$ cat config.mk
export PLATFORM = ihp-sg13g2
export DESIGN_NAME = readout_stream_buffer
export DESIGN_NICKNAME = d
export VERILOG_FILES = /design/src/rtl/readout_stream_buffer.sv
export SDC_FILE = /design/constraint.sdc
export NUM_CORES = 1
export LEC_CHECK = 0
export BUFFER_PORTS_ARGS = -buffer_cell sg13g2_buf_1
export CORE_UTILIZATION = 40
export CTS_CLUSTER_DIAMETER = 100
export DETAILED_ROUTE_END_ITERATION = 7
export PLACE_DENSITY_LB_ADDON = 0.2
export REMOVE_ABC_BUFFERS = 1
export SYNTH_ARGS = -nofsm -noshare
export SYNTH_HDL_FRONTEND = slang
export SYNTH_SLANG_ARGS = --single-unit
$ cat constraint.sdc
create_clock -name clk_i -period 1.94 [get_ports clk_i]
set_input_delay 0.194 -clock clk_i [delete_from_list [all_inputs] [get_ports clk_i]]
set_output_delay 0.194 -clock clk_i [all_outputs]
set_load 0.1 [all_outputs]
$ cat src/rtl/readout_stream_buffer.sv
// Channel-select capture stage feeding a first-word fall-through FIFO that drains
// over valid/ready. Samples that cannot be stored are dropped and flagged sticky.
module readout_stream_buffer #(
  parameter int unsigned DATA_W = 8,
  parameter int unsigned N_SRC  = 2,
  parameter int unsigned DEPTH  = 8,
  parameter int unsigned SEL_W  = 1,
  parameter int unsigned LVL_W  = 4
) (
  input  logic                    clk_i,
  input  logic                    rst_i,
  input  logic                    en_i,
  input  logic [SEL_W-1:0]        src_sel_i,
  input  logic [N_SRC*DATA_W-1:0] in_data_i,
  input  logic [N_SRC-1:0]        in_valid_i,
  input  logic                    flush_i,
  output logic [DATA_W-1:0]       out_data_o,
  output logic                    out_valid_o,
  input  logic                    out_ready_i,
  output logic [LVL_W-1:0]        level_o,
  output logic                    full_o,
  output logic                    empty_o,
  output logic                    overflow_o
);

  localparam int unsigned PTR_W = (DEPTH > 1) ? $clog2(DEPTH) : 1;

  logic [DATA_W-1:0] mem_q [DEPTH];
  logic [PTR_W-1:0]  wr_ptr_q, wr_ptr_d;
  logic [PTR_W-1:0]  rd_ptr_q, rd_ptr_d;
  logic [LVL_W-1:0]  level_q, level_d;
  logic              full_q, full_d;
  logic              empty_q, empty_d;
  logic              valid_q, valid_d;
  logic              ovf_q, ovf_d;
  logic [DATA_W-1:0] out_data_q, out_data_d;

  logic              sel_valid;
  logic [DATA_W-1:0] sel_data;
  logic              pop, push_req, push, drop, wr_en;
  logic [DATA_W-1:0] head_data;

  // Channel mux; an out-of-range index selects nothing.
  always_comb begin
    sel_valid = 1'b0;
    sel_data  = '0;
    for (int unsigned i = 0; i < N_SRC; i++) begin
      if (32'(src_sel_i) == i) begin
        sel_valid = in_valid_i[i];
        sel_data  = in_data_i[i*DATA_W +: DATA_W];
      end
    end
  end

  // Next-state; the head register is loaded from the post-update read pointer,
  // bypassing the memory when that slot is being written this cycle.
  always_comb begin
    pop      = valid_q & out_ready_i;
    push_req = en_i & sel_valid;
    push     = push_req & (~full_q | pop);
    drop     = push_req & full_q & ~pop;
    wr_en    = push & ~flush_i;

    wr_ptr_d = wr_ptr_q + PTR_W'(push);
    rd_ptr_d = rd_ptr_q + PTR_W'(pop);
    level_d  = level_q + LVL_W'(push) - LVL_W'(pop);
    ovf_d    = ovf_q | drop;

    if (flush_i) begin
      wr_ptr_d = '0;
      rd_ptr_d = '0;
      level_d  = '0;
      ovf_d    = 1'b0;
    end

    full_d  = (level_d == LVL_W'(DEPTH));
    empty_d = (level_d == '0);
    valid_d = (level_d != '0);

    if (wr_en && (wr_ptr_q == rd_ptr_d)) begin
      head_data = sel_data;
    end else begin
      head_data = mem_q[rd_ptr_d];
    end
    out_data_d = valid_d ? head_data : '0;
  end

  always_ff @(posedge clk_i) begin
    if (rst_i) begin
      wr_ptr_q   <= '0;
      rd_ptr_q   <= '0;
      level_q    <= '0;
      full_q     <= 1'b0;
      empty_q    <= 1'b1;
      valid_q    <= 1'b0;
      ovf_q      <= 1'b0;
      out_data_q <= '0;
    end else begin
      wr_ptr_q   <= wr_ptr_d;
      rd_ptr_q   <= rd_ptr_d;
      level_q    <= level_d;
      full_q     <= full_d;
      empty_q    <= empty_d;
      valid_q    <= valid_d;
      ovf_q      <= ovf_d;
      out_data_q <= out_data_d;
    end
  end

  // Storage is left uninitialised on reset.
  always_ff @(posedge clk_i) begin
    if (wr_en && !rst_i) begin
      mem_q[wr_ptr_q] <= sel_data;
    end
  end

  assign out_data_o  = out_data_q;
  assign out_valid_o = valid_q;
  assign level_o     = level_q;
  assign full_o      = full_q;
  assign empty_o     = empty_q;
  assign overflow_o  = ovf_q;

endmodule

$ cat ihp-sg13g2_excerpts/config.mk
# Excerpt of ihp-sg13g2/config.mk
# A value set with ?= is a default, which the design's own settings replace.
export DONT_USE_CELLS += \
sg13g2_lgcp_1 \
sg13g2_sighold \
sg13g2_slgcp_1 \
sg13g2_dfrbp_2
export CORE_MARGIN ?= 17.5
export PLACE_DENSITY ?= 0.65
export MIN_ROUTING_LAYER    ?= Metal2
export MAX_ROUTING_LAYER    ?= Metal5
$ cat ihp-sg13g2_excerpts/tech.lef
# Excerpt of ihp-sg13g2/lef/sg13g2_tech.lef
LAYER Metal2
  TYPE ROUTING ;
  DIRECTION VERTICAL ;
  PITCH 0.48 ;
  WIDTH 0.20 ;
END Metal2
LAYER Metal3
  TYPE ROUTING ;
  DIRECTION HORIZONTAL ;
  PITCH 0.42 ;
  WIDTH 0.20 ;
END Metal3
LAYER Metal4
  TYPE ROUTING ;
  DIRECTION VERTICAL ;
  PITCH 0.48 ;
  WIDTH 0.20 ;
END Metal4
LAYER Metal5
  TYPE ROUTING ;
  DIRECTION HORIZONTAL ;
  PITCH 0.42 ;
  WIDTH 0.20 ;
END Metal5
# Excerpt of ihp-sg13g2/lef/sg13g2_stdcell.lef
SITE CoreSite
  CLASS CORE ;
  SIZE 0.48 BY 3.78 ;
END CoreSite
$ cat ihp-sg13g2_excerpts/setRC.tcl
# Excerpt of ihp-sg13g2/setRC.tcl
# kohm/um and pF/um, for estimates until the routed wires are extracted.
set_layer_rc -layer Metal2 -resistance 2.53519E-03 -capacitance 1.69121E-04
set_layer_rc -layer Metal3 -resistance 1.54329E-03 -capacitance 1.82832E-04
set_layer_rc -layer Metal4 -resistance 6.31424E-04 -capacitance 1.66454E-04
set_layer_rc -layer Metal5 -resistance 6.84051E-04 -capacitance 8.57431E-05
set_wire_rc -signal -resistance 2.07259E-03 -capacitance 1.73072E-04
set_wire_rc -clock -resistance 2.48603E-03 -capacitance 1.44812E-04
$ cat ihp-sg13g2_excerpts/cells.lib
/* An excerpt, not the whole library; the values are those that the flow read. Cells: for some kinds
   of gate, the type with the most total area after synthesis. Some cells of the worst setup path
   after layout are included. Delay tables are given for some arcs of that path, cut to the rows and
   columns near its slews and loads. Of an arc's conditions, only those that set its delay on the
   path are kept. Everything else is left out. */
/* ihp-sg13g2/lib/sg13g2_stdcell_typ_1p20V_25C.lib */
library (sg13g2_stdcell_typ_1p20V_25C) {
  delay_model : table_lookup;
  capacitive_load_unit (1,pf);
  leakage_power_unit : "1pW";
  time_unit : "1ns";
  voltage_unit : "1V";
  input_threshold_pct_fall : 50;
  input_threshold_pct_rise : 50;
  nom_temperature : 25;
  nom_voltage : 1.2;
  output_threshold_pct_fall : 50;
  output_threshold_pct_rise : 50;
  slew_lower_threshold_pct_fall : 20;
  slew_lower_threshold_pct_rise : 20;
  slew_upper_threshold_pct_fall : 80;
  slew_upper_threshold_pct_rise : 80;
  operating_conditions (sg13g2_stdcell_typ_1p20V_25C) {
    process : 1;
    temperature : 25;
    voltage : 1.2;
  }
  lu_table_template (TIMING_DELAY_7x7ds1) {
    variable_1 : input_net_transition;
    variable_2 : total_output_net_capacitance;
  }
  cell (sg13g2_a21oi_1) {
    area : 9.072;
    pin (Y) {
      direction : "output";
      function : "!((A1*A2)+B1)";
      timing () {
        related_pin : "A2";
        timing_sense : negative_unate;
        timing_type : combinational;
        cell_fall (TIMING_DELAY_7x7ds1) {
          index_1 ("0.0186, 0.0966");
          index_2 ("0.001, 0.0234");
          values ( \
            "0.0437264, 0.138243", \
            "0.0725252, 0.175583" \
          );
        }
      }
    }
    pin (A1) {
      direction : "input";
      capacitance : 0.00301392;
      rise_capacitance : 0.00298592;
      fall_capacitance : 0.00304192;
    }
    pin (A2) {
      direction : "input";
      capacitance : 0.00304949;
      rise_capacitance : 0.00309582;
      fall_capacitance : 0.00300316;
    }
    pin (B1) {
      direction : "input";
      capacitance : 0.00287829;
      rise_capacitance : 0.0029488;
      fall_capacitance : 0.00280779;
    }
  }
  cell (sg13g2_a221oi_1) {
    area : 14.5152;
    cell_leakage_power : 157.856;
    pin (Y) {
      direction : "output";
      function : "!((A1*A2)+(B1*B2)+C1)";
    }
    pin (A1) {
      direction : "input";
      capacitance : 0.00296655;
      rise_capacitance : 0.00294125;
      fall_capacitance : 0.00299185;
    }
    pin (A2) {
      direction : "input";
      capacitance : 0.00300247;
      rise_capacitance : 0.00305076;
      fall_capacitance : 0.00295419;
    }
    pin (B1) {
      direction : "input";
      capacitance : 0.00292453;
      rise_capacitance : 0.00291621;
      fall_capacitance : 0.00293285;
    }
    pin (B2) {
      direction : "input";
      capacitance : 0.00302059;
      rise_capacitance : 0.00308525;
      fall_capacitance : 0.00295594;
    }
    pin (C1) {
      direction : "input";
      capacitance : 0.0028559;
      rise_capacitance : 0.00293337;
      fall_capacitance : 0.00277843;
    }
  }
  cell (sg13g2_and2_1) {
    area : 9.072;
    pin (X) {
      direction : "output";
      function : "(A*B)";
      timing () {
        related_pin : "A";
        timing_sense : positive_unate;
        timing_type : combinational;
        cell_rise (TIMING_DELAY_7x7ds1) {
          index_1 ("0.0186, 0.0966, 0.174");
          index_2 ("0.0234, 0.039, 0.0648");
          values ( \
            "0.135082, 0.178785, 0.250414", \
            "0.168245, 0.211872, 0.283658", \
            "0.190195, 0.234048, 0.305842" \
          );
        }
      }
    }
    pin (A) {
      direction : "input";
      capacitance : 0.00254256;
      rise_capacitance : 0.00254437;
      fall_capacitance : 0.00254074;
    }
    pin (B) {
      direction : "input";
      capacitance : 0.00253612;
      rise_capacitance : 0.0025895;
      fall_capacitance : 0.00248274;
    }
  }
  cell (sg13g2_buf_1) {
    area : 7.2576;
    pin (X) {
      direction : "output";
      function : "A";
      timing () {
        related_pin : "A";
        timing_sense : positive_unate;
        timing_type : combinational;
        cell_rise (TIMING_DELAY_7x7ds1) {
          index_1 ("0.0966, 0.174, 0.3294, 0.6408");
          index_2 ("0.039, 0.0648");
          values ( \
            "0.192875, 0.26469", \
            "0.214343, 0.286279", \
            "0.246186, 0.317797", \
            "0.292117, 0.363637" \
          );
        }
      }
    }
    pin (A) {
      direction : "input";
      capacitance : 0.00226339;
      rise_capacitance : 0.00229273;
      fall_capacitance : 0.00223405;
    }
  }
  cell (sg13g2_dfrbpq_1) {
    area : 48.9888;
    cell_leakage_power : 510.516;
    pin (Q) {
      direction : "output";
      function : "IQ";
      timing () {
        related_pin : "CLK";
        timing_sense : non_unate;
        timing_type : rising_edge;
        cell_rise (TIMING_DELAY_7x7ds1) {
          index_1 ("0.0186, 0.0966");
          index_2 ("0.001, 0.0234");
          values ( \
            "0.156312, 0.221556", \
            "0.193883, 0.259702" \
          );
        }
      }
    }
    pin (CLK) {
      direction : "input";
      capacitance : 0.00276968;
      rise_capacitance : 0.00296935;
      fall_capacitance : 0.00253673;
    }
    pin (D) {
      direction : "input";
      capacitance : 0.00141962;
      rise_capacitance : 0.00140953;
      fall_capacitance : 0.00142972;
    }
    pin (RESET_B) {
      direction : "input";
      capacitance : 0.00508666;
      rise_capacitance : 0.00509659;
      fall_capacitance : 0.00507838;
    }
    ff (IQ,IQN) {
      clear : "RESET_B'";
      clocked_on : "CLK";
      next_state : "D";
    }
  }
  cell (sg13g2_mux2_1) {
    area : 18.144;
    cell_leakage_power : 246.339;
    pin (X) {
      direction : "output";
      function : "(!S*A0)+(S*A1)";
      timing () {
        related_pin : "S";
        timing_sense : positive_unate;
        timing_type : combinational;
        when : "(!A0 * A1)";
        cell_rise (TIMING_DELAY_7x7ds1) {
          index_1 ("0.0966, 0.174, 0.3294, 0.6408");
          index_2 ("0.001, 0.0234, 0.039");
          values ( \
            "0.113414, 0.183284, 0.227079", \
            "0.136715, 0.207691, 0.251577", \
            "0.171314, 0.244714, 0.288712", \
            "0.219989, 0.299167, 0.343024" \
          );
        }
      }
    }
    pin (A0) {
      direction : "input";
      capacitance : 0.00278055;
      rise_capacitance : 0.00282301;
      fall_capacitance : 0.00273808;
    }
    pin (A1) {
      direction : "input";
      capacitance : 0.00288461;
      rise_capacitance : 0.0029269;
      fall_capacitance : 0.00284232;
    }
    pin (S) {
      direction : "input";
      capacitance : 0.00505031;
      rise_capacitance : 0.00509659;
      fall_capacitance : 0.00500403;
    }
  }
}
; ---- After elaboration in Yosys (flattened, before gate mapping)
; Memory sizes are Yosys's and may differ from the RTL's. A register that Yosys moved wholly into a read port is not among the register bits.
; Index checks and enable logic that the tools add are counted.
[totals]
regBits = 14
latch_bits = 0
ramBits = 64
mem_bits_ro = 0
inputBits = 24
out_inout_bits = 16
elab_cells = 37
n_memories = 1
[classes]
addsub = 4
multipliers = 0
n_div = 0
n_lt_le_gt_ge = 0
n_eq_ne = 1
shift = 0
n_mux = 6
n_bitwise = 12
n_reduce_logical = 6
[memory_table]
columns = memory, depth, word_bits, read_ports, rd_ports_with_merged_regs, wr, line_no
row1 = mem_q, 8, 8, 1, 1, 1, 28  ; logic [DATA_W-1:0] mem_q [DEPTH];
[ops]
columns = operator, n
row1 = 8-bit 2-to-1 mux, 1
row2 = 3-bit by 1-bit adder with 3-bit output, 2
row3 = 1-bit AND, 6
row4 = 4-bit by 1-bit adder with 4-bit output, 1
row5 = 4-bit == test (second input constant), 1
row6 = 4-bit zero test, 1
row7 = 4-bit 2-to-1 mux, 1
row8 = 1-bit NOT, 4
row9 = 4-bit nonzero test, 1
row10 = 2-bit OR reduction, 2
row11 = 4-bit by 1-bit subtractor with 4-bit output, 1
row12 = 1-bit 2-to-1 mux, 3
row13 = 3-bit 2-to-1 mux, 1
row14 = 1-bit bitwise OR, 2
row15 = 1-bit logical AND, 1
row16 = 1-bit zero test, 1

; ---- Depth between registers and ports, before layout
[logic_depth]
ltp_word = 9
depth_mapped = 9
depth_no_buf = 6

; ---- Least setup slack after synthesis
; No wires, ideal clock.
[synth_timing]
kind = register -> register
start = register valid_q (netlist: out_valid_o)
end = register out_data_q[1] (netlist: out_data_o[1]), read port of mem_q
arrival_time_ps = 1639
setup_slack_ps = 175
path_stages_with_launch = 9
cell_sequence = dfrbpq_1 > and4_1 > mux2_1 > buf_8 > xor2_1 > nor4_2 > buf_8 > a221oi_1 > nor3_2
[synth_between]
elab_chain_len = 9
[synth_lines]
columns = element, line_no
row1 = start: declaration, 34  ; logic valid_q, valid_d;
row2 = start signal: assignment, 104  ; valid_q <= valid_d;
row3 = 1-bit AND *, 58  ; pop = valid_q & out_ready_i;
row4 = 1-bit bitwise OR, 60  ; push = push_req & (~full_q | pop);
row5 = 1-bit AND, 60
row6 = 4-bit by 1-bit adder with 4-bit output, 66  ; level_d = level_q + LVL_W'(push) - LVL_W'(pop);
row7 = 4-bit by 1-bit subtractor with 4-bit output, 66
row8 = 4-bit 2-to-1 mux, 69  ; if (flush_i) begin
row9 = 4-bit nonzero test, 78  ; valid_d = (level_d != '0);
row10 = 1-bit NOT (no line), n/a
row11 = 2-bit OR reduction (no line), n/a
row12 = end: declaration, 36  ; logic [DATA_W-1:0] out_data_q, out_data_d;
; Mark *: on every way between the ends. The rest lies on a longest branch, timed or not.
; A chain may end at the register's enable or synchronous reset.

; ---- Final worst setup path
[layout_timing]
start = register valid_q (netlist: out_valid_o)
end = register out_data_q[2] (netlist: out_data_o[2]), read port of mem_q
; The elaborated chain is that of the path after synthesis.

; ---- The excerpt's cells in the synthesized netlist
[synth_cell_usage]
columns = cell_type, n, area_um2
row1 = dfrbpq_1, 86, 4213.0
row2 = mux2_1, 82, 1487.8
row3 = a221oi_1, 14, 203.2
row4 = a21oi_1, 21, 190.5
row5 = buf_1, 13, 94.3
row6 = and2_1, 3, 27.2
row7 = types not in the excerpt (29), 178, 1961.4
row8 = total, 397, 8177.5

; ---- Worst setup path after layout, arc by arc
; Extracted parasitics: loads include the wires, and delays are computed at the effective capacitance, not at the whole load.
[layout_path_start]
kind = register -> register
launch_clock_arrival_ns = 0.2910
[layout_arcs]
columns = cell_type, pins, edge_in_out, input_wire_delay_ns, in_slew_ns, output_load_pF, arc_delay_ns, out_arrival_ns
row1 = dfrbpq_1, CLK to Q, rise to rise, 0.0000, 0.0293, 0.0208, 0.2193, 0.5102
row2 = and2_1, A to X, rise to rise, 0.0001, 0.0918, 0.0382, 0.2073, 0.7177
row3 = xnor2_1, B to Y, rise to rise, 0.0004, 0.1620, 0.0358, 0.3170, 1.0351
row4 = buf_1, A to X, rise to rise, 0.0004, 0.3192, 0.0425, 0.2530, 1.2885
row5 = mux2_1, S to X, rise to rise, 0.0014, 0.1790, 0.0073, 0.1578, 1.4477
row6 = mux2_1, A1 to X, rise to rise, 0.0001, 0.0469, 0.0044, 0.0971, 1.5449
row7 = a21oi_1, A2 to Y, rise to fall, 0.0000, 0.0376, 0.0039, 0.0632, 1.6081
row8 = a221oi_1, B2 to Y, fall to rise, 0.0000, 0.0854, 0.0067, 0.1829, 1.7911
[layout_path_end]
arrival_time_ns = 1.7912
required_ns = 2.0811
setup_slack_ns = 0.2900

==> summary.md <==
| Metric | Value |
|---|---|
| Final #Nets | `566` |
| Cts repair resizes | `0` |
| Crit path max-delay cell type | `xnor2_1` |
| Commonest cells after routing, fill and taps aside | `86 x dfrbpq_1, 86 x tiehi, 82 x mux2_1` |
| Critical path's largest stage delay | `between 0.3 and 0.4 ns` |
| Worst setup EP type | `register` |
| DRT Pass-1 Iters | `4` |
| I/O Buffers | `39` |
| Rows | `37` |
| Worst VDD drop | `around 9.0 mV` |
| Max_cap viols | `0` |
| CTS root buf | `buf_8` |
| Mapped Avg Cell Area | `20.6 µm²` |
| Clk_skew | `~0.014 ns` |
| Cell mode on critical path | `mux2_1` |
| Dominant synthesized flop cell | `dfrbpq_1` |
| Placed cell area | `between 8000 and 9000 µm²` |
| Final antenna-violating net count | `0` |
| Kind of critical path | `register to register` |
| Cells after DPL | `between 500 and 600` |
| Clk sinks | `86` |
| Largest area contributor in the netlist | `dfrbpq_1` |
| Area grow syn2layout | `19.3%` |
| Max clock buf depth | `2` |
| Via Count | `approximately 3100` |
| Failing checks | `fanout limit` |
| Synth warn | `1` |
| Htree depth | `4` |
| Final Wtd Congestion | `0.484` |
| Netlist cell types | `35` |
| Number of hold buffers added after cts | `0` |
| Total GRT Usage | `6.36%` |
| Final setup fails | `0` |
| CP cell instances | `and2_1 -> xnor2_1 -> buf_1 -> mux2_1 -> mux2_1 -> a21oi_1 -> a221oi_1` |
| DR iter-0 viols | `140` |
| Remaining Overflow, GRT | `0` |
| Post-layout util | `roughly 49%` |
| Die Footprint | `~32000 µm²` |
| CP bufs+invs | `1` |
| Ratio of cells with drive above 1 in the final layout | `slightly above 9%` |
| DRC viols | `0` |
| Max_slew headroom | `82.0%` |
| DPL Wire Length | `roughly 10000 µm` |
| Critical path launch point type | `register` |
| Setup Buffers After CTS | `0` |
| Pre-CTS WS | `about 0.18 ns` |
| Clock Latency Late Sink | `0.30 ns` |
| Static leakage | `~700 nW` |
| DR vias/cell | `about 5.6` |
| Post-synthesis sequential area ratio | `around half` |
| DR WL/cell | `~26 µm` |
| Initial core utilization | `approximately 40%` |
| Max-fanout violation count | `1` |
| Synthesized instance count | `~400` |
| RSZ-0062 raised after global routing | `false` |
| Total power | `4.69 mW` |
| Largest net degree at the start of global routing | `17` |
| Wire length of the first global-routing pass | `about 22000 µm` |
| # Taps | `0` |
| Vias in the first global route | `3154` |
| Die Height | `approximately 180 µm` |
| Kind of cell adding the most delay to the critical path | `XOR/XNOR gates` |
| Max FO, Critical Path | `6` |
| Status | `finished, violations left` |
| Synth Register Bits | `between 80 and 90` |
| Period utilization | `a little under nine tenths` |
| Final hold vios | `0` |
| Fin. max-slew vios | `0` |
| PwrDens | `480 nW/µm²` |
| Area contributors post-synth | `dfrbpq_1 52%, mux2_1 18%, mux2_2 3.9%` |
| Critical Path RT | `2.08 ns` |
| I/O pins | `40` |
| Crit path arrival time | `between 1.5 and 2 ns` |
| Ant. Diodes | `0` |
| Actual slew at the worst max-slew pin | `about 0.45 ns` |
| Reg clk slew, reported paths | `around 0.030 ns` |
| Core area | `approximately 20000 µm²` |
| Setup WS post-layout | `0.290 ns` |
| Die X | `between 150 and 200 µm` |
| Worst hold path type | `primary input to register` |
| Initial antenna violation count | `0` |
| Final Cell Area | `between 9000 and 10000 µm²` |
| Post-Synthesis Cell Area | `just over 8000 µm²` |
| Fmax | `around 0.6 GHz` |
| Fin crit period | `1.65 ns` |
| CTS Buf Count | `17` |
| CTS tree | `done` |
| Top cell type's share of synthesized area | `between 50 and 60%` |
| Final non-filler cell total | `550` |
| Final wirelength | `14300 µm` |
where the power goes:
group	total (mW)	switching (mW)	internal, mW
combinational	0.319	0.183	0.136
sequential	2.54	0.0302	2.51
clock	1.83	0.576	1.25
cells by family (layout without fill, tap and decap cells):
family	count (synthesis)	in the layout	synth area share (%)
buf+inv	66	134	7.48
simple gates	95	95	10.7
mux	100	100	23.0
xor+xnor	11	11	1.95
compound gates	38	38	5.19
flops	86	86	51.5
other cells	1	86	0.0888
cell type report:
class / instances / area [µm²]
Clock inverter: 10 / 54.4
Inverter: 29 / 158
Multi-Input combinational cell: 244 / 3350
Sequential cell: 86 / 4210
Fill cell: 1138 / 10200
Timing Repair Buffer: 78 / 615
Clock buffer: 17 / 749
Tie cell: 86 / 624
worst reg2reg max path: cells and delay by family (launching register included):
family	cells	stage delay [ns]
flops	1	0.22
xor+xnor	1	0.32
buf+inv	1	0.25
mux	2	0.26
simple gates	1	0.21
compound gates	2	0.24
routing by layer:
| layer | GRT usage (%) | wire length (µm) | vias up |
|---|---|---|---|
| Metal4 | 0.114 | 225 | 2 |
| Metal2 | 16.3 | 7910 | 1369 |
| Metal1 | - | - | 1640 |
| Metal3 | 9.74 | 6210 | 46 |
| Metal5 | 0 | 0 | - |
sequential cells by signal, indices dropped and copies added (netlist names):
name         cells
full_o           1
empty_o          1
wr_ptr_q         3
level_o          4
out_data_o       8
overflow_o       1
rd_ptr_q         3
mem_q           64
out_valid_o      1
cells in the mapped netlist, types with 2 or more instances:
cell type	count
or2_1	3
o21ai_1	2
a221oi_1	14
nor2b_1	9
xor2_1	4
nor3_1	8
mux2_2	16
dfrbpq_1	86
mux2_1	82
buf_2	12
and4_1	3
buf_8	5
nor3_2	6
nand3_1	5
nand4_1	2
xnor2_1	7
buf_1	13
nand2_1	22
inv_1	29
nor2_1	20
nor4_1	2
nand2b_1	6
a21oi_1	21
buf_4	6
mux4_1	2
and2_1	3
stage by stage:
stage / setup TNS [ns] / hold slack (ns)
finish: 0 / 0.0824
global route: 0 / 0.0929
CTS: 0 / 0.0685
detailed placement: 0 / 0.277
global placement: 0 / 0.275
floorplan: -1.01 / 0.250
final timing paths:
check                            startpoint             to  slack [ns]  depth (start not counted)
worst max-delay path            out_valid_o  out_data_o[2]        0.29                          7
worst min-delay path                  rst_i    rd_ptr_q[0]        0.08                          2
worst max register to register  out_valid_o  out_data_o[2]        0.29                          7
worst min register to register   overflow_o     overflow_o        0.28                          2
No activity file was read; power rests on OpenSTA's default activity.
